This run uses the IHP SG13G2 PDK with a modified .lib file. The gates' delay, capacitance and power values were changed, so the results differ from those of the original IHP SG13G2. The other PDK files (.lef, .gds, wire RC) are unchanged.

File: src/rtl/pattern_sequencer.sv
// pattern_sequencer: plays the first N entries of a 16x3-bit pattern set on
// eight one-hot LEDs with fixed on/off timing, then pulses done.
// Optional feature macro: PATTERN_SEQ_REPLAY_EN adds a replay input that
// replays the last latched set/length without re-latching the bus.
module pattern_sequencer #(
  parameter int ON_CYCLES  = 50_000_000,
  parameter int OFF_CYCLES = 25_000_000,
  parameter int MAX_LEN    = 16
) (
  input  logic                   clk,
  input  logic                   rst,
  input  logic                   start,
`ifdef PATTERN_SEQ_REPLAY_EN
  input  logic                   replay,
`endif
  input  logic [4:0]             pat_len,
  input  logic [3*MAX_LEN-1:0]   patterns,
  output logic [7:0]             led,
  output logic                   led_valid,
  output logic [3:0]             cur_idx,
  output logic                   busy,
  output logic                   done
);

  localparam int MAX_CYC = (ON_CYCLES > OFF_CYCLES) ? ON_CYCLES : OFF_CYCLES;
  localparam int TW      = $clog2(MAX_CYC + 1);
  localparam logic [TW-1:0] ON_LOAD  = TW'(ON_CYCLES - 1);
  localparam logic [TW-1:0] OFF_LOAD = TW'(OFF_CYCLES - 1);
  localparam logic [4:0]    LEN_MAX  = 5'(MAX_LEN);

  typedef enum logic [1:0] {IDLE, SHOW, GAP, FIN} state_t;

  state_t                   state;
  logic [MAX_LEN-1:0][2:0]  set_q;
  logic [4:0]               len_q;
  logic [TW-1:0]            timer;

  logic       replay_req;
  logic       go;
  logic [4:0] len_in;
  logic [4:0] go_len;
  logic [2:0] go_first;
  logic       last;
  logic [3:0] nxt_idx;

`ifdef PATTERN_SEQ_REPLAY_EN
  assign replay_req = replay;
`else
  assign replay_req = 1'b0;
`endif

  // Lengths beyond the set size play the whole set.
  assign len_in   = (pat_len > LEN_MAX) ? LEN_MAX : pat_len;
  // start has priority over replay; replay reuses the latched set.
  assign go       = start | replay_req;
  assign go_len   = start ? len_in : len_q;
  assign go_first = start ? patterns[2:0] : set_q[0];
  assign last     = ({1'b0, cur_idx} == (len_q - 5'd1));
  assign nxt_idx  = cur_idx + 4'd1;

  // Playback FSM; every output is a register updated on state transitions.
  always_ff @(posedge clk or negedge rst) begin
    if (!rst) begin
      state     <= IDLE;
      set_q     <= '0;
      len_q     <= '0;
      timer     <= '0;
      led       <= '0;
      led_valid <= 1'b0;
      cur_idx   <= '0;
      busy      <= 1'b0;
      done      <= 1'b0;
    end else begin
      done <= 1'b0;
      case (state)
        IDLE: begin
          if (go) begin
            cur_idx <= '0;
            busy    <= 1'b1;
            // A zero-length start leaves the previously latched set intact.
            if (start && len_in != 5'd0) begin
              set_q <= patterns;
              len_q <= len_in;
            end
            if (go_len != 5'd0) begin
              state     <= SHOW;
              led       <= 8'b1 << go_first;
              led_valid <= 1'b1;
              timer     <= ON_LOAD;
            end else begin
              state <= FIN;
              done  <= 1'b1;
              timer <= '0;
            end
          end
        end
        SHOW: begin
          if (timer == '0) begin
            state     <= GAP;
            led       <= '0;
            led_valid <= 1'b0;
            timer     <= OFF_LOAD;
          end else begin
            timer <= timer - 1'b1;
          end
        end
        GAP: begin
          if (timer == '0) begin
            if (last) begin
              state <= FIN;
              done  <= 1'b1;
              timer <= '0;
            end else begin
              state     <= SHOW;
              cur_idx   <= nxt_idx;
              led       <= 8'b1 << set_q[nxt_idx];
              led_valid <= 1'b1;
              timer     <= ON_LOAD;
            end
          end else begin
            timer <= timer - 1'b1;
          end
        end
        FIN: begin
          state <= IDLE;
          busy  <= 1'b0;
        end
        default: state <= IDLE;
      endcase
    end
  end

endmodule

File: config.mk
export PLATFORM = ihp-sg13g2
export DESIGN_NAME = pattern_sequencer
export DESIGN_NICKNAME = d
export VERILOG_FILES = /design/src/rtl/pattern_sequencer.sv
export SDC_FILE = /design/constraint.sdc
export NUM_CORES = 1
export LEC_CHECK = 0
export ABC_AREA = 1
export ABC_CLOCK_PERIOD_IN_PS = 2300
export BUFFER_PORTS_ARGS = -buffer_cell sg13g2_buf_1
export CAP_MARGIN = 20
export CORE_ASPECT_RATIO = 1.4
export CORE_MARGIN = 24
export CORE_UTILIZATION = 50
export DETAILED_ROUTE_END_ITERATION = 16
export GPL_TIMING_DRIVEN = 0
export LIB_FILES = /design/modified/sg13g2_stdcell_typ_1p20V_25C.lib
export PLACE_DENSITY = 0.83
export SYNTH_ARGS = -nofsm -noshare
export SYNTH_HDL_FRONTEND = slang
export SYNTH_SLANG_ARGS = --single-unit
File: constraint.sdc
create_clock -name clk -period 2.3 [get_ports clk]
set_clock_uncertainty 0.15 [all_clocks]
set_input_delay 0.23 -clock clk [delete_from_list [all_inputs] [get_ports clk]]
set_output_delay 0.23 -clock clk [all_outputs]
set_load 0.005 [all_outputs]
File: ihp-sg13g2_excerpts/config.mk
# From ihp-sg13g2/config.mk (excerpt)
# A value set with ?= is a default, which the design's own settings replace.
export DONT_USE_CELLS += \
sg13g2_lgcp_1 \
sg13g2_sighold \
sg13g2_slgcp_1 \
sg13g2_dfrbp_2
export MIN_ROUTING_LAYER    ?= Metal2
export MAX_ROUTING_LAYER    ?= Metal5
File: ihp-sg13g2_excerpts/tech.lef
# From ihp-sg13g2/lef/sg13g2_tech.lef (excerpt)
LAYER Metal2
  TYPE ROUTING ;
  DIRECTION VERTICAL ;
  PITCH 0.48 ;
  WIDTH 0.20 ;
END Metal2
LAYER Metal3
  TYPE ROUTING ;
  DIRECTION HORIZONTAL ;
  PITCH 0.42 ;
  WIDTH 0.20 ;
END Metal3
LAYER Metal4
  TYPE ROUTING ;
  DIRECTION VERTICAL ;
  PITCH 0.48 ;
  WIDTH 0.20 ;
END Metal4
LAYER Metal5
  TYPE ROUTING ;
  DIRECTION HORIZONTAL ;
  PITCH 0.42 ;
  WIDTH 0.20 ;
END Metal5
# From ihp-sg13g2/lef/sg13g2_stdcell.lef (excerpt)
SITE CoreSite
  CLASS CORE ;
  SIZE 0.48 BY 3.78 ;
END CoreSite
File: ihp-sg13g2_excerpts/setRC.tcl
# From ihp-sg13g2/setRC.tcl (excerpt)
# Resistance in kohm and capacitance in pF, per um of wire. Final timing uses extracted values instead.
set_layer_rc -layer Metal2 -resistance 2.53519E-03 -capacitance 1.69121E-04
set_layer_rc -layer Metal3 -resistance 1.54329E-03 -capacitance 1.82832E-04
set_layer_rc -layer Metal4 -resistance 6.31424E-04 -capacitance 1.66454E-04
set_layer_rc -layer Metal5 -resistance 6.84051E-04 -capacitance 8.57431E-05
set_wire_rc -signal -resistance 2.07259E-03 -capacitance 1.73072E-04
set_wire_rc -clock -resistance 2.48603E-03 -capacitance 1.44812E-04
File: ihp-sg13g2_excerpts/modified/cells.lib
/* Modified .lib (not the original IHP SG13G2 values) */
/* An excerpt, not the whole library; the values are the modified ones that the flow read. It holds,
   for a selection of cell families, the type with the most total area after synthesis of the first
   run. It also covers part of the worst setup path after synthesis of the first run. Some of that
   path's arcs have their delay table, with only the index points near the path's slews and loads.
   Of an arc's conditions, only those that set its delay on the path are kept. The other tables are
   samples, cut to their first index points. Other cells, attributes and tables are omitted. */
/* /design/modified/sg13g2_stdcell_typ_1p20V_25C.lib (modified) */
library (sg13g2_stdcell_typ_1p20V_25C) {
  delay_model : table_lookup;
  capacitive_load_unit (1,pf);
  leakage_power_unit : "1pW";
  time_unit : "1ns";
  voltage_unit : "1V";
  nom_voltage : 1.2;
  power_lut_template (POWER_7x7ds1) {
    variable_1 : input_transition_time;
    variable_2 : total_output_net_capacitance;
  }
  lu_table_template (TIMING_DELAY_7x7ds1) {
    variable_1 : input_net_transition;
    variable_2 : total_output_net_capacitance;
  }
  power_lut_template (passive_POWER_7x1ds1) {
    variable_1 : input_transition_time;
  }
  cell (sg13g2_a21oi_1) {
    area : 9.072;
    cell_leakage_power : 78.9891;
    pin (Y) {
      direction : "output";
      function : "!((A1*A2)+B1)";
      internal_power () {
        related_pin : "B1";
        rise_power (POWER_7x7ds1) {
          index_1 ("0.0186, 0.0966");
          index_2 ("0.001, 0.0234");
          values ( \
            "0.00271188, 0.00325296", \
            "0.00264, 0.00295201" \
          );
        }
      }
    }
    pin (A1) {
      direction : "input";
      capacitance : 0.00301392;
      rise_capacitance : 0.00298592;
      fall_capacitance : 0.00304192;
    }
    pin (A2) {
      direction : "input";
      capacitance : 0.00304949;
      rise_capacitance : 0.00309582;
      fall_capacitance : 0.00300316;
    }
    pin (B1) {
      direction : "input";
      capacitance : 0.00287829;
      rise_capacitance : 0.0029488;
      fall_capacitance : 0.00280779;
    }
  }
  cell (sg13g2_a22oi_1) {
    area : 10.8486;
    pin (Y) {
      direction : "output";
      function : "!((A1*A2)+(B1*B2))";
      timing () {
        related_pin : "B2";
        timing_sense : negative_unate;
        timing_type : combinational;
        when : "(A1 * !A2)";
        cell_rise (TIMING_DELAY_7x7ds1) {
          index_1 ("0.0186, 0.0966");
          index_2 ("0.001, 0.0234");
          values ( \
            "0.0527869, 0.195795", \
            "0.0828558, 0.233985" \
          );
        }
      }
    }
    pin (A1) {
      direction : "input";
      capacitance : 0.00310361;
      rise_capacitance : 0.00308057;
      fall_capacitance : 0.00312665;
    }
    pin (A2) {
      direction : "input";
      capacitance : 0.00309569;
      rise_capacitance : 0.00314706;
      fall_capacitance : 0.00304433;
    }
    pin (B1) {
      direction : "input";
      capacitance : 0.00303787;
      rise_capacitance : 0.00317505;
      fall_capacitance : 0.0029007;
    }
    pin (B2) {
      direction : "input";
      capacitance : 0.00301539;
      rise_capacitance : 0.00307879;
      fall_capacitance : 0.002952;
    }
  }
  cell (sg13g2_and2_1) {
    area : 9.072;
    cell_leakage_power : 96.327;
    pin (X) {
      direction : "output";
      function : "(A*B)";
      timing () {
        related_pin : "A";
        timing_sense : positive_unate;
        timing_type : combinational;
        cell_fall (TIMING_DELAY_7x7ds1) {
          index_1 ("0.0966, 0.174, 0.3294");
          index_2 ("0.001, 0.0234");
          values ( \
            "0.0998306, 0.163446", \
            "0.123047, 0.188441", \
            "0.155583, 0.225039" \
          );
        }
      }
    }
    pin (A) {
      direction : "input";
      capacitance : 0.00266969;
      rise_capacitance : 0.00267159;
      fall_capacitance : 0.00266778;
    }
    pin (B) {
      direction : "input";
      capacitance : 0.00266293;
      rise_capacitance : 0.00271897;
      fall_capacitance : 0.00260688;
    }
  }
  cell (sg13g2_buf_1) {
    area : 7.2576;
    cell_leakage_power : 80.5314;
    pin (X) {
      direction : "output";
      function : "A";
    }
    pin (A) {
      direction : "input";
      capacitance : 0.00258026;
      rise_capacitance : 0.00261371;
      fall_capacitance : 0.00254682;
    }
  }
  cell (sg13g2_buf_8) {
    area : 23.5872;
    pin (X) {
      direction : "output";
      function : "A";
      timing () {
        related_pin : "A";
        timing_sense : positive_unate;
        timing_type : combinational;
        cell_rise (TIMING_DELAY_7x7ds1) {
          index_1 ("0.0966, 0.174, 0.3294");
          index_2 ("0.001, 0.1872");
          values ( \
            "0.0955521, 0.171049", \
            "0.120642, 0.198141", \
            "0.156921, 0.238973" \
          );
        }
      }
    }
    pin (A) {
      direction : "input";
      capacitance : 0.00976499;
      rise_capacitance : 0.00992809;
      fall_capacitance : 0.0096019;
    }
  }
  cell (sg13g2_dfrbpq_1) {
    area : 48.9888;
    cell_leakage_power : 188.891;
    pin (Q) {
      direction : "output";
      function : "IQ";
      timing () {
        related_pin : "CLK";
        timing_sense : non_unate;
        timing_type : rising_edge;
        cell_rise (TIMING_DELAY_7x7ds1) {
          index_1 ("0.0186, 0.0966, 0.174");
          index_2 ("0.0234, 0.039, 0.0648");
          values ( \
            "0.243712, 0.291359, 0.370416", \
            "0.285672, 0.333447, 0.412111", \
            "0.313775, 0.361538, 0.440189" \
          );
        }
      }
    }
    pin (CLK) {
      direction : "input";
      capacitance : 0.00221574;
      rise_capacitance : 0.00237548;
      fall_capacitance : 0.00202938;
      internal_power () {
        rise_power (passive_POWER_7x1ds1) {
          index_1 ("0.0186, 0.0966");
          values ( \
            "0.0159074, 0.0153511" \
          );
        }
      }
    }
    pin (D) {
      direction : "input";
      capacitance : 0.0011357;
      rise_capacitance : 0.00112762;
      fall_capacitance : 0.00114378;
    }
    pin (RESET_B) {
      direction : "input";
      capacitance : 0.00406933;
      rise_capacitance : 0.00407727;
      fall_capacitance : 0.0040627;
    }
    ff (IQ,IQN) {
      clear : "RESET_B'";
      clocked_on : "CLK";
      next_state : "D";
    }
  }
  cell (sg13g2_inv_1) {
    area : 5.4432;
    cell_leakage_power : 37.8019;
    pin (Y) {
      direction : "output";
      function : "!(A)";
    }
    pin (A) {
      direction : "input";
      capacitance : 0.00232263;
      rise_capacitance : 0.00236455;
      fall_capacitance : 0.00228073;
    }
  }
  cell (sg13g2_inv_8) {
    area : 18.144;
    pin (Y) {
      direction : "output";
      function : "!(A)";
      timing () {
        related_pin : "A";
        timing_sense : negative_unate;
        timing_type : combinational;
        cell_fall (TIMING_DELAY_7x7ds1) {
          index_1 ("0.0966, 0.174");
          index_2 ("0.001, 0.1872");
          values ( \
            "0.0373018, 0.141463", \
            "0.0464636, 0.182198" \
          );
        }
      }
    }
    pin (A) {
      direction : "input";
      capacitance : 0.0181851;
      rise_capacitance : 0.0185102;
      fall_capacitance : 0.0178599;
    }
  }
  cell (sg13g2_mux2_1) {
    area : 18.144;
    cell_leakage_power : 88.682;
    pin (X) {
      direction : "output";
      function : "(!S*A0)+(S*A1)";
      timing () {
        related_pin : "A0";
        timing_sense : positive_unate;
        timing_type : combinational;
        cell_rise (TIMING_DELAY_7x7ds1) {
          index_1 ("0.0186, 0.0966, 0.174");
          index_2 ("0.001, 0.0234");
          values ( \
            "0.135307, 0.256255", \
            "0.196129, 0.317647", \
            "0.237519, 0.360566" \
          );
        }
      }
      internal_power () {
        related_pin : "S";
        rise_power (POWER_7x7ds1) {
          index_1 ("0.0186, 0.0966");
          index_2 ("0.001, 0.0234, 0.039");
          values ( \
            "0.0143413, 0.0149426, 0.0149861", \
            "0.014197, 0.0147678, 0.0148601" \
          );
        }
      }
    }
    pin (A0) {
      direction : "input";
      capacitance : 0.00275274;
      rise_capacitance : 0.00279478;
      fall_capacitance : 0.0027107;
    }
    pin (A1) {
      direction : "input";
      capacitance : 0.00285576;
      rise_capacitance : 0.00289763;
      fall_capacitance : 0.0028139;
    }
    pin (S) {
      direction : "input";
      capacitance : 0.00499981;
      rise_capacitance : 0.00504562;
      fall_capacitance : 0.00495399;
    }
  }
  cell (sg13g2_nand2_1) {
    area : 7.2576;
    cell_leakage_power : 32.4982;
    pin (Y) {
      direction : "output";
      function : "!(A*B)";
    }
    pin (A) {
      direction : "input";
      capacitance : 0.00268391;
      rise_capacitance : 0.00272271;
      fall_capacitance : 0.00264512;
    }
    pin (B) {
      direction : "input";
      capacitance : 0.00276965;
      rise_capacitance : 0.00287931;
      fall_capacitance : 0.00265999;
    }
  }
  cell (sg13g2_nand2_2) {
    area : 10.8864;
    pin (Y) {
      direction : "output";
      function : "!(A*B)";
      timing () {
        related_pin : "A";
        timing_sense : negative_unate;
        timing_type : combinational;
        cell_fall (TIMING_DELAY_7x7ds1) {
          index_1 ("0.0186, 0.0966, 0.174, 0.3294");
          index_2 ("0.001, 0.0468");
          values ( \
            "0.0474679, 0.219713", \
            "0.0832158, 0.290503", \
            "0.103386, 0.351992", \
            "0.130534, 0.448733" \
          );
        }
      }
    }
    pin (A) {
      direction : "input";
      capacitance : 0.00520021;
      rise_capacitance : 0.00528632;
      fall_capacitance : 0.0051141;
    }
    pin (B) {
      direction : "input";
      capacitance : 0.00531321;
      rise_capacitance : 0.00553565;
      fall_capacitance : 0.00509077;
    }
  }
  cell (sg13g2_nor2_1) {
    area : 7.2576;
    cell_leakage_power : 54.7295;
    pin (Y) {
      direction : "output";
      function : "!(A+B)";
    }
    pin (A) {
      direction : "input";
      capacitance : 0.00261498;
      rise_capacitance : 0.00259047;
      fall_capacitance : 0.00263949;
    }
    pin (B) {
      direction : "input";
      capacitance : 0.00251039;
      rise_capacitance : 0.00257378;
      fall_capacitance : 0.00244699;
    }
  }
  cell (sg13g2_nor2_2) {
    area : 10.8864;
    pin (Y) {
      direction : "output";
      function : "!(A+B)";
      timing () {
        related_pin : "A";
        timing_sense : negative_unate;
        timing_type : combinational;
        cell_rise (TIMING_DELAY_7x7ds1) {
          index_1 ("0.0186, 0.0966, 0.174");
          index_2 ("0.001, 0.0234, 0.039, 0.0648");
          values ( \
            "0.0685466, 0.184793, 0.263714, 0.393659", \
            "0.109147, 0.238203, 0.318509, 0.44919", \
            "0.129787, 0.27967, 0.36466, 0.497943" \
          );
        }
      }
    }
    pin (A) {
      direction : "input";
      capacitance : 0.00499086;
      rise_capacitance : 0.00495154;
      fall_capacitance : 0.00503017;
    }
    pin (B) {
      direction : "input";
      capacitance : 0.00481972;
      rise_capacitance : 0.00494596;
      fall_capacitance : 0.00469346;
    }
  }
  cell (sg13g2_o21ai_1) {
    area : 9.072;
    cell_leakage_power : 51.9224;
    pin (Y) {
      direction : "output";
      function : "!((A1+A2)*B1)";
      timing () {
        related_pin : "A1";
        timing_sense : negative_unate;
        timing_type : combinational;
        cell_rise (TIMING_DELAY_7x7ds1) {
          index_1 ("0.0186, 0.0966, 0.174");
          index_2 ("0.001, 0.0234, 0.039");
          values ( \
            "0.0688467, 0.230336, 0.340914", \
            "0.0982087, 0.263713, 0.374582", \
            "0.117301, 0.292278, 0.403553" \
          );
        }
      }
    }
    pin (A1) {
      direction : "input";
      capacitance : 0.00374242;
      rise_capacitance : 0.00384524;
      fall_capacitance : 0.0036396;
    }
    pin (A2) {
      direction : "input";
      capacitance : 0.00370807;
      rise_capacitance : 0.00391557;
      fall_capacitance : 0.00350056;
    }
    pin (B1) {
      direction : "input";
      capacitance : 0.00356269;
      rise_capacitance : 0.00366258;
      fall_capacitance : 0.0034628;
    }
  }
  cell (sg13g2_or2_1) {
    area : 9.072;
    cell_leakage_power : 74.6817;
    pin (X) {
      direction : "output";
      function : "(A+B)";
      timing () {
        related_pin : "A";
        timing_sense : positive_unate;
        timing_type : combinational;
        cell_rise (TIMING_DELAY_7x7ds1) {
          index_1 ("0.0186, 0.0966, 0.174");
          index_2 ("0.001, 0.0234");
          values ( \
            "0.0783497, 0.170054", \
            "0.130007, 0.222439", \
            "0.163321, 0.256961" \
          );
        }
      }
    }
    pin (A) {
      direction : "input";
      capacitance : 0.00214781;
      rise_capacitance : 0.00213959;
      fall_capacitance : 0.00215603;
    }
    pin (B) {
      direction : "input";
      capacitance : 0.00199849;
      rise_capacitance : 0.0020436;
      fall_capacitance : 0.00195338;
    }
  }
  cell (sg13g2_xnor2_1) {
    area : 14.5152;
    cell_leakage_power : 74.0115;
    pin (Y) {
      direction : "output";
      function : "!(A^B)";
      timing () {
        related_pin : "A";
        timing_sense : non_unate;
        timing_type : combinational;
        cell_rise (TIMING_DELAY_7x7ds1) {
          index_1 ("0.0186, 0.0966, 0.174");
          index_2 ("0.001, 0.0234, 0.039");
          values ( \
            "0.0598357, 0.205057, 0.303982", \
            "0.0901316, 0.240441, 0.339767", \
            "0.108952, 0.271004, 0.371187" \
          );
        }
      }
    }
    pin (A) {
      direction : "input";
      capacitance : 0.00607153;
      rise_capacitance : 0.00610738;
      fall_capacitance : 0.00603569;
    }
    pin (B) {
      direction : "input";
      capacitance : 0.00549537;
      rise_capacitance : 0.00551838;
      fall_capacitance : 0.00547237;
    }
  }
}
Results with the modified .lib:
# Cells and area after synthesis of the first run, for the excerpt's cell types

Instances and area:

| library cell     | number | area of all instances (µm²) |
|---|---|---|
| dfrbpq_1         | 96     | 4702.9 |
| mux2_1           | 44     | 798.3 |
| a21oi_1          | 56     | 508.0 |
| o21ai_1          | 45     | 408.2 |
| nand2_1          | 40     | 290.3 |
| a22oi_1          | 25     | 271.2 |
| nor2_1           | 37     | 268.5 |
| xnor2_1          | 17     | 246.8 |
| inv_1            | 40     | 217.7 |
| nor2_2           | 12     | 130.6 |
| buf_1            | 15     | 108.9 |
| buf_8            | 4      | 94.3 |
| and2_1           | 9      | 81.6 |
| nand2_2          | 5      | 54.4 |
| inv_8            | 2      | 36.3 |
| or2_1            | 2      | 18.1 |
| other types (18) | 58     | 636.9 |
| total            | 507    | 8873.3 |

# Cell delays on the worst setup path before layout of the first run

No wires, ideal clock.

Path type: flip-flop to flip-flop
Clock arrival at the launching flip-flop: 0.0000 ns

Arcs:

| library cell | pins   | transitions | slew at the input (ns) | load (pF) | arc delay (ns) |
|---|---|---|---|---|---|
| dfrbpq_1     | CLK->Q | rise->rise  | 0.0000                 | 0.0366    | 0.2740 |
| inv_8        | A->Y   | rise->fall  | 0.1715                 | 0.0128    | 0.0547 |
| nor2_2       | A->Y   | fall->rise  | 0.0403                 | 0.0146    | 0.1526 |
| buf_8        | A->X   | rise->rise  | 0.1395                 | 0.0327    | 0.1225 |
| nor2_2       | B->Y   | rise->fall  | 0.0357                 | 0.0078    | 0.0588 |
| nor2_2       | A->Y   | fall->rise  | 0.0702                 | 0.0282    | 0.2448 |
| nand3_1      | A->Y   | rise->fall  | 0.2372                 | 0.0027    | 0.1852 |
| and2_1       | A->X   | fall->fall  | 0.1422                 | 0.0030    | 0.1192 |
| a22oi_1      | B2->Y  | fall->rise  | 0.0276                 | 0.0084    | 0.1037 |
| nand2_2      | A->Y   | rise->fall  | 0.1264                 | 0.0124    | 0.1465 |
| nor2_2       | A->Y   | fall->rise  | 0.1129                 | 0.0058    | 0.1419 |
| nand2_1      | B->Y   | rise->fall  | 0.0980                 | 0.0030    | 0.1187 |
| a21oi_1      | A2->Y  | fall->rise  | 0.0869                 | 0.0011    | 0.0868 |

Data arrival time: 1.8092 ns
Required time: 2.0134 ns
Slack: 0.2041 ns

Results with the modified .lib:
==> impl_metrics.tcl, run 1 <==
set metrics [dict create \
    status "finished with violations" \
    violations "max-fanout violations, negative setup slack" \
    layout-drive-gt1-share_pct 14.08 \
    synth_cells 507 \
    fanout_violations 1 \
    grt_max_degree 17 \
    place.gp.congestion 0.5271 \
    hold_violations 0 \
    vias_per_cell 6.886 \
    taps 0 \
    cts_inserted_buffers 17 \
    hp-class "input port to flip-flop" \
    wire_per_inst_um 32.26 \
    ir_drop_mv 8.143 \
    cts_root_buf "buf_8" \
    drtIter0Drc 425 \
    setup.worst_path.class "flip-flop to flip-flop" \
    tightest_slew_ns 0.4816 \
    vias 4841 \
    rsz0062_at_grt "true" \
    grt_pass1_vias 4482 \
    mostFrequentLayoutCells "162 x buf_1, 91 x dfrbpq_1, 51 x a21oi_1" \
    cpPeakStageDelay_ns 0.35 \
    synth_ff_type "dfrbpq_1" \
    clk_latency_ns 0.32 \
    max_freq_ghz 0.3877 \
    cp_cell_sequence "inv_8 -> nor2_2 -> buf_8 -> buf_16 -> nor2_2 -> nor2_2 -> buf_2 -> buf_2 -> inv_4 -> nand3_1 -> and2_1 -> a22oi_1 -> o21ai_1 -> nor2b_2 -> nand2_2 -> a21oi_1" \
    clock_path_buffers 2 \
    clock_sinks 96 \
    synth_seq_area_share_pct 53.00 \
    stdcell_count 703 \
    syn_area_per_cell_um2 17.50 \
    setup-violations-final 19 \
    synth.distinct_cells 34 \
    core_mm2 0.01741 \
    wl_mm 22.68 \
    insertedDiodeCount 0 \
    io_pins 71 \
    p_leak_uw 0.2976 \
    netlist_area_mm2 0.008874 \
    cts_tree "done" \
    crit_path_start_kind "flip-flop" \
    period_share_pct 112.1 \
    cp_max_fo 4 \
    cp.required_ns 2.33 \
    end_kind "flip-flop" \
    ant_nets 0 \
    hpwl_mm 14.94 \
    worst_slack_ns -0.2791 \
    synth_comb_area_leader "simple AND/OR/NAND/NOR gates" \
    gr-total-overflow 0 \
    holdWs_ns 0.02069 \
    dieArea_mm2 0.03302 \
    yosys_warnings 1 \
    grt_use_total_pct 8.645 \
    port_buffers 69 \
    nets 761 \
    path_clk_slew_ns 0.03 \
    antenna_found_initial 0 \
    drc 0 \
    grt_pass1_wl_mm 31.86 \
    synthMuxAreaShare_pct 8.997 \
    layout_commonest_cell "buf_1" \
    start_util_pct 50.98 \
    cpMostUsedCell "nor2_2" \
    cts_htree_levels 4 \
    maxCapViolCount 0 \
    place_inst 612 \
    rows 41 \
    power_density_mw_per_mm2 460.1 \
    synth_compound_area_share_pct 14.16 \
    fp.dieW_um 160.6 \
    maxSlewHeadroom_pct 80.79 \
    finalMaxSlewViolations 0 \
    ys_seq_elements 96 \
    first_pass_iters 5 \
    syn-num-nets 563 \
    critical_path.slowest_cell "nor2b_2" \
    fin_crit_ns 2.579 \
    yosys.area_share.simple_pct 14.27 \
    die_h_um 205.6 \
    synth_xor_area_share_pct 3.272 \
    cp.arrival_ns 2.61 \
    area_growth_syn_to_layout_pct 27.01 \
]
[area by class of cell]
| class | count | area, um^2 |
|---|---|---|
| fill | 710 | 6136 |
| sequential | 96 | 4712 |
| multi-input combinational | 341 | 3707 |
| timing repair buffer | 180 | 1562 |
| clock buffer | 17 | 749.3 |
| inverter | 45 | 284.9 |
| buffer | 24 | 255.8 |
[final timing paths]
check	startpoint	end	slack [ns]	depth (start not counted)
min in group asynchronous	rst	set_q[16]	0.20	2
max in group asynchronous	rst	set_q[18]	1.07	5
min reg2reg	led_valid	led_valid	0.16	2
min	patterns[31]	set_q[31]	0.02	2
max	cur_idx[0]	led[2]	-0.28	16
max reg2reg	cur_idx[0]	led[2]	-0.28	16
[kinds of logic after synthesis]
group           Yosys count
simple gates            146
compound gates          131
flops                    96
buf+inv                  70
mux                      44
xor+xnor                 20
[power by group]
| group | internal, uW | total, uW | switching, uW |
|---|---|---|---|
| sequential | 3180 | 3180 | 0 |
| clock | 1430 | 1920 | 490 |
| combinational | 45.6 | 83.9 | 38.3 |
| total | 4660 | 5190 | 528 |
[stage by stage]
stage	worst slack [ns]	util (%)	TNS, ns	cell area [um^2]	power [uW]
2_1_floorplan	0.2041	-	0	8874	3218
3_3_place_gp	-0.3020	53.86	-21.85	9375	3271
3_5_place_dp	-0.6076	55.36	-7.916	9636	3269
4_1_cts	-0.01893	63.07	-0.01893	10980	5175
5_1_grt	-0.3886	64.75	-7.028	11270	5258
6_report	-0.2791	64.75	-2.992	11270	5186
[repair_timing]
| item | CTS | global route |
|---|---|---|
| pin swaps | 28 | 21 |
| hold buffers | 13 | 2 |
| setup buffers | 37 | 23 |
| endpoints found under the hold margin | 13 | 2 |
| setup endpoints to repair | 29 | 72 |
| resized for setup | 28 | 23 |
[cells in the mapped netlist (3+ instances only)]
cell type	n	area, um^2
a21oi_1	56	508.0
a22oi_1	25	271.2
and2_1	9	81.65
and3_1	3	38.10
buf_1	15	108.9
buf_4	4	58.06
buf_8	4	94.35
dfrbpq_1	96	4703
inv_1	40	217.7
mux2_1	44	798.3
nand2_1	40	290.3
nand2_2	5	54.43
nand2b_1	5	45.36
nand3_1	17	154.2
nor2_1	37	268.5
nor2_2	12	130.6
nor3_1	7	63.50
o21ai_1	45	408.2
xnor2_1	17	246.8
xor2_1	3	43.55
[worst max-delay path: cells and delay by family (launching register included)]
kind	cells	cell delay, ns
buf+inv	6	0.57
flops	1	0.26
simple gates	7	1.12
compound gates	3	0.34
[flip-flops by register name, indices dropped and copies added, names as in the netlist]
signal,count
len_q,5
led,8
busy,1
timer,26
led_valid,1
set_q,48
state,2
cur_idx,4
done,1
[routing by layer]
metal | vias up | GRT usage (%) | wire [um]
Metal1 | 2211 | - | -
Metal2 | 2274 | 24.71 | 11850
Metal3 | 349 | 10.41 | 7697
Metal4 | 7 | 1.385 | 3077
Metal5 | - | 0 | 52
Power figures use the tool's default switching activity.
==> run 2, diff against run 1 <==
--- a/config.mk
+++ b/config.mk
@@ -11,11 +11,12 @@
 export CAP_MARGIN = 20
 export CORE_ASPECT_RATIO = 1.4
 export CORE_MARGIN = 24
-export CORE_UTILIZATION = 50
+export CORE_UTILIZATION = 40
 export DETAILED_ROUTE_END_ITERATION = 16
 export GPL_TIMING_DRIVEN = 0
 export LIB_FILES = /design/modified/sg13g2_stdcell_typ_1p20V_25C.lib
-export PLACE_DENSITY = 0.83
+export PLACE_DENSITY = 0.71
+export RECOVER_POWER = 50
 export SYNTH_ARGS = -nofsm -noshare
 export SYNTH_HDL_FRONTEND = slang
 export SYNTH_SLANG_ARGS = --single-unit
Results with the modified .lib:
==> run 2 against run 1 <==
Net effect: the run still ends with max-fanout violations, negative setup slack unresolved; via count decreased by 5.7%; final cell count increased by 2.4%; fmax increased by 11%; first-iteration DRC count decreased by 19%; sequential cell count unchanged; global-route usage decreased by 1.5 points; sequential share of layout area decreased by 1.5 points; critical path depth unchanged; highest routed layer unchanged; count of clock-buffer cells in the layout unchanged.
==> impl_metrics.tcl, run 2 (same netlist as run 1, synthesis figures left out) <==
set metrics [dict create \
    status "finished with violations" \
    violations "max-fanout violations, negative setup slack" \
    die_h_um 224.2 \
    cts_inserted_buffers 17 \
    rsz0062_at_grt "true" \
    insertedDiodeCount 0 \
    cp.arrival_ns 2.35 \
    finalMaxSlewViolations 0 \
    grt_pass1_wl_mm 32.04 \
    grt_use_total_pct 7.191 \
    grt_pass1_vias 4519 \
    place.gp.congestion 0.5257 \
    p_leak_uw 0.4287 \
    largest_register_ffs 48 \
    tightest_slew_ns 0.3658 \
    antenna_found_initial 0 \
    route.metal3.wl_mm 7.588 \
    core_mm2 0.02139 \
    clock_path_buffers 2 \
    crit_path_start_kind "flip-flop" \
    cts_root_buf "buf_8" \
    drtIter0Drc 343 \
    wl_mm 20.93 \
    power_density_mw_per_mm2 442.6 \
    holdWs_ns 0.01754 \
    rows 45 \
    cp_cell_sequence "inv_8 -> nor2_2 -> buf_8 -> buf_16 -> nor2_2 -> nor2_2 -> buf_2 -> buf_2 -> buf_2 -> nand3_1 -> a22oi_1 -> o21ai_1 -> buf_1 -> nor2_2 -> nand2_2 -> a21oi_2" \
    setup.worst_path.class "flip-flop to flip-flop" \
    cpMostUsedCell "nor2_2" \
    regMostFlops "set_q" \
    fp.dieW_um 173.9 \
    drc 0 \
    dieArea_mm2 0.03899 \
    place_ws_ns -0.5875 \
    port_buffers 69 \
    area_growth_syn_to_layout_pct 31.98 \
    period_share_pct 100.8 \
    hold_violations 0 \
    cpPeakStageDelay_ns 0.25 \
    io_pins 71 \
    cp.required_ns 2.34 \
    wl_metal2_mm 11.86 \
    worst_slack_ns -0.01824 \
    layout-drive-gt1-share_pct 17.78 \
    fanout_violations 1 \
    gr-total-overflow 0 \
    maxCapViolCount 0 \
    max_freq_ghz 0.4314 \
    clock_sinks 96 \
    ir_drop_mv 8.342 \
    clk_latency_ns 0.32 \
    taps 0 \
    p_total_uw 5184 \
    hp-class "input port to flip-flop" \
    wire_per_inst_um 29.07 \
    grt_max_degree 17 \
    hpwl_mm 15.38 \
    first_pass_iters 5 \
    mostFrequentLayoutCells "164 x buf_1, 88 x dfrbpq_1, 45 x o21ai_1" \
    critical_path.slowest_cell "dfrbpq_2" \
    maxSlewHeadroom_pct 85.41 \
    dr_wl_metal4_mm 1.470 \
    vias_per_cell 6.342 \
    vias 4566 \
    cts_htree_levels 4 \
    setup-violations-final 2 \
    start_util_pct 41.48 \
    end_kind "flip-flop" \
    cp_max_fo 4 \
    path_clk_slew_ns 0.03 \
    cts_tree "done" \
    reg_top3 "set_q: 48 flops, timer: 26 flops, led: 8 flops" \
    nets 778 \
    ant_nets 0 \
    layout_commonest_cell "buf_1" \
    fin_crit_ns 2.318 \
]
## run 2: cell count changes in the layout (fill, tap and decap cells not counted), sizes merged
cell         delta
buf             +8
dlygate4sd3     +9
## run 2: cell type report
type | count | area (um^2)
sequential | 96 | 4717
multi-input combinational | 341 | 3799
inverter | 45 | 286.7
fill | 1121 | 9680
buffer | 21 | 270.3
clock buffer | 17 | 749.3
timing repair buffer | 200 | 1889
## run 2: repair_timing
| item | in CTS | in global routing |
|---|---|---|
| endpoints found under the setup margin | 30 | 62 |
| hold buffers | 22 | 2 |
| setup buffers | 62 | 33 |
| gates resized for setup | 37 | 59 |
| endpoints found under the hold margin | 22 | 2 |
| pin swaps | 29 | 34 |
## run 2: worst paths after layout
kind / cells past startpoint / end / from / slack, ns
worst max-delay path: 16 / led[0] / cur_idx[0] / -0.02
worst min-delay path: 2 / set_q[5] / patterns[5] / 0.02
worst max register to register: 16 / led[0] / cur_idx[0] / -0.02
worst min register to register: 2 / led[3] / led[3] / 0.17
max in group asynchronous: 5 / set_q[10] / rst / 1.18
min in group asynchronous: 3 / set_q[3] / rst / 0.26
## run 2: layer usage
metal / up-vias / share of wire, % / global-route usage, %
Metal1: 2249 / - / -
Metal2: 2110 / 57 / 20.09
Metal3: 205 / 36 / 9.410
Metal4: 2 / 7.0 / 0.5170
Metal5: - / 0.067 / 0
## run 2: report_power, final
group          internal [uW]  switching [uW]  total [uW]
combinational           56.8            39.2        96.1
sequential              3180               0        3180
clock                   1430             474        1910
total                   4670             513        5180
## run 2: through the flow
step | instances | utilization [%] | instance area (um^2) | TNS, ns
6_report | 720 | 54.75 | 11710 | -0.03030
5_1_grt | 720 | 54.75 | 11710 | -2.246
4_1_cts | 706 | 52.82 | 11300 | -0.04165
3_5_place_dp | 612 | 45.05 | 9636 | -11.08
3_3_place_gp | 576 | 43.83 | 9375 | -30.33
2_1_floorplan | 507 | - | 8874 | 0
## run 2: worst max-delay path: cells and delay by family, from the launching register on
| family | cells | cell delay, ns |
|---|---|---|
| DFF | 1 | 0.25 |
| AOI/OAI and AO/OA | 3 | 0.33 |
| buffers and inverters | 7 | 0.68 |
| and+or+nand+nor | 6 | 0.79 |
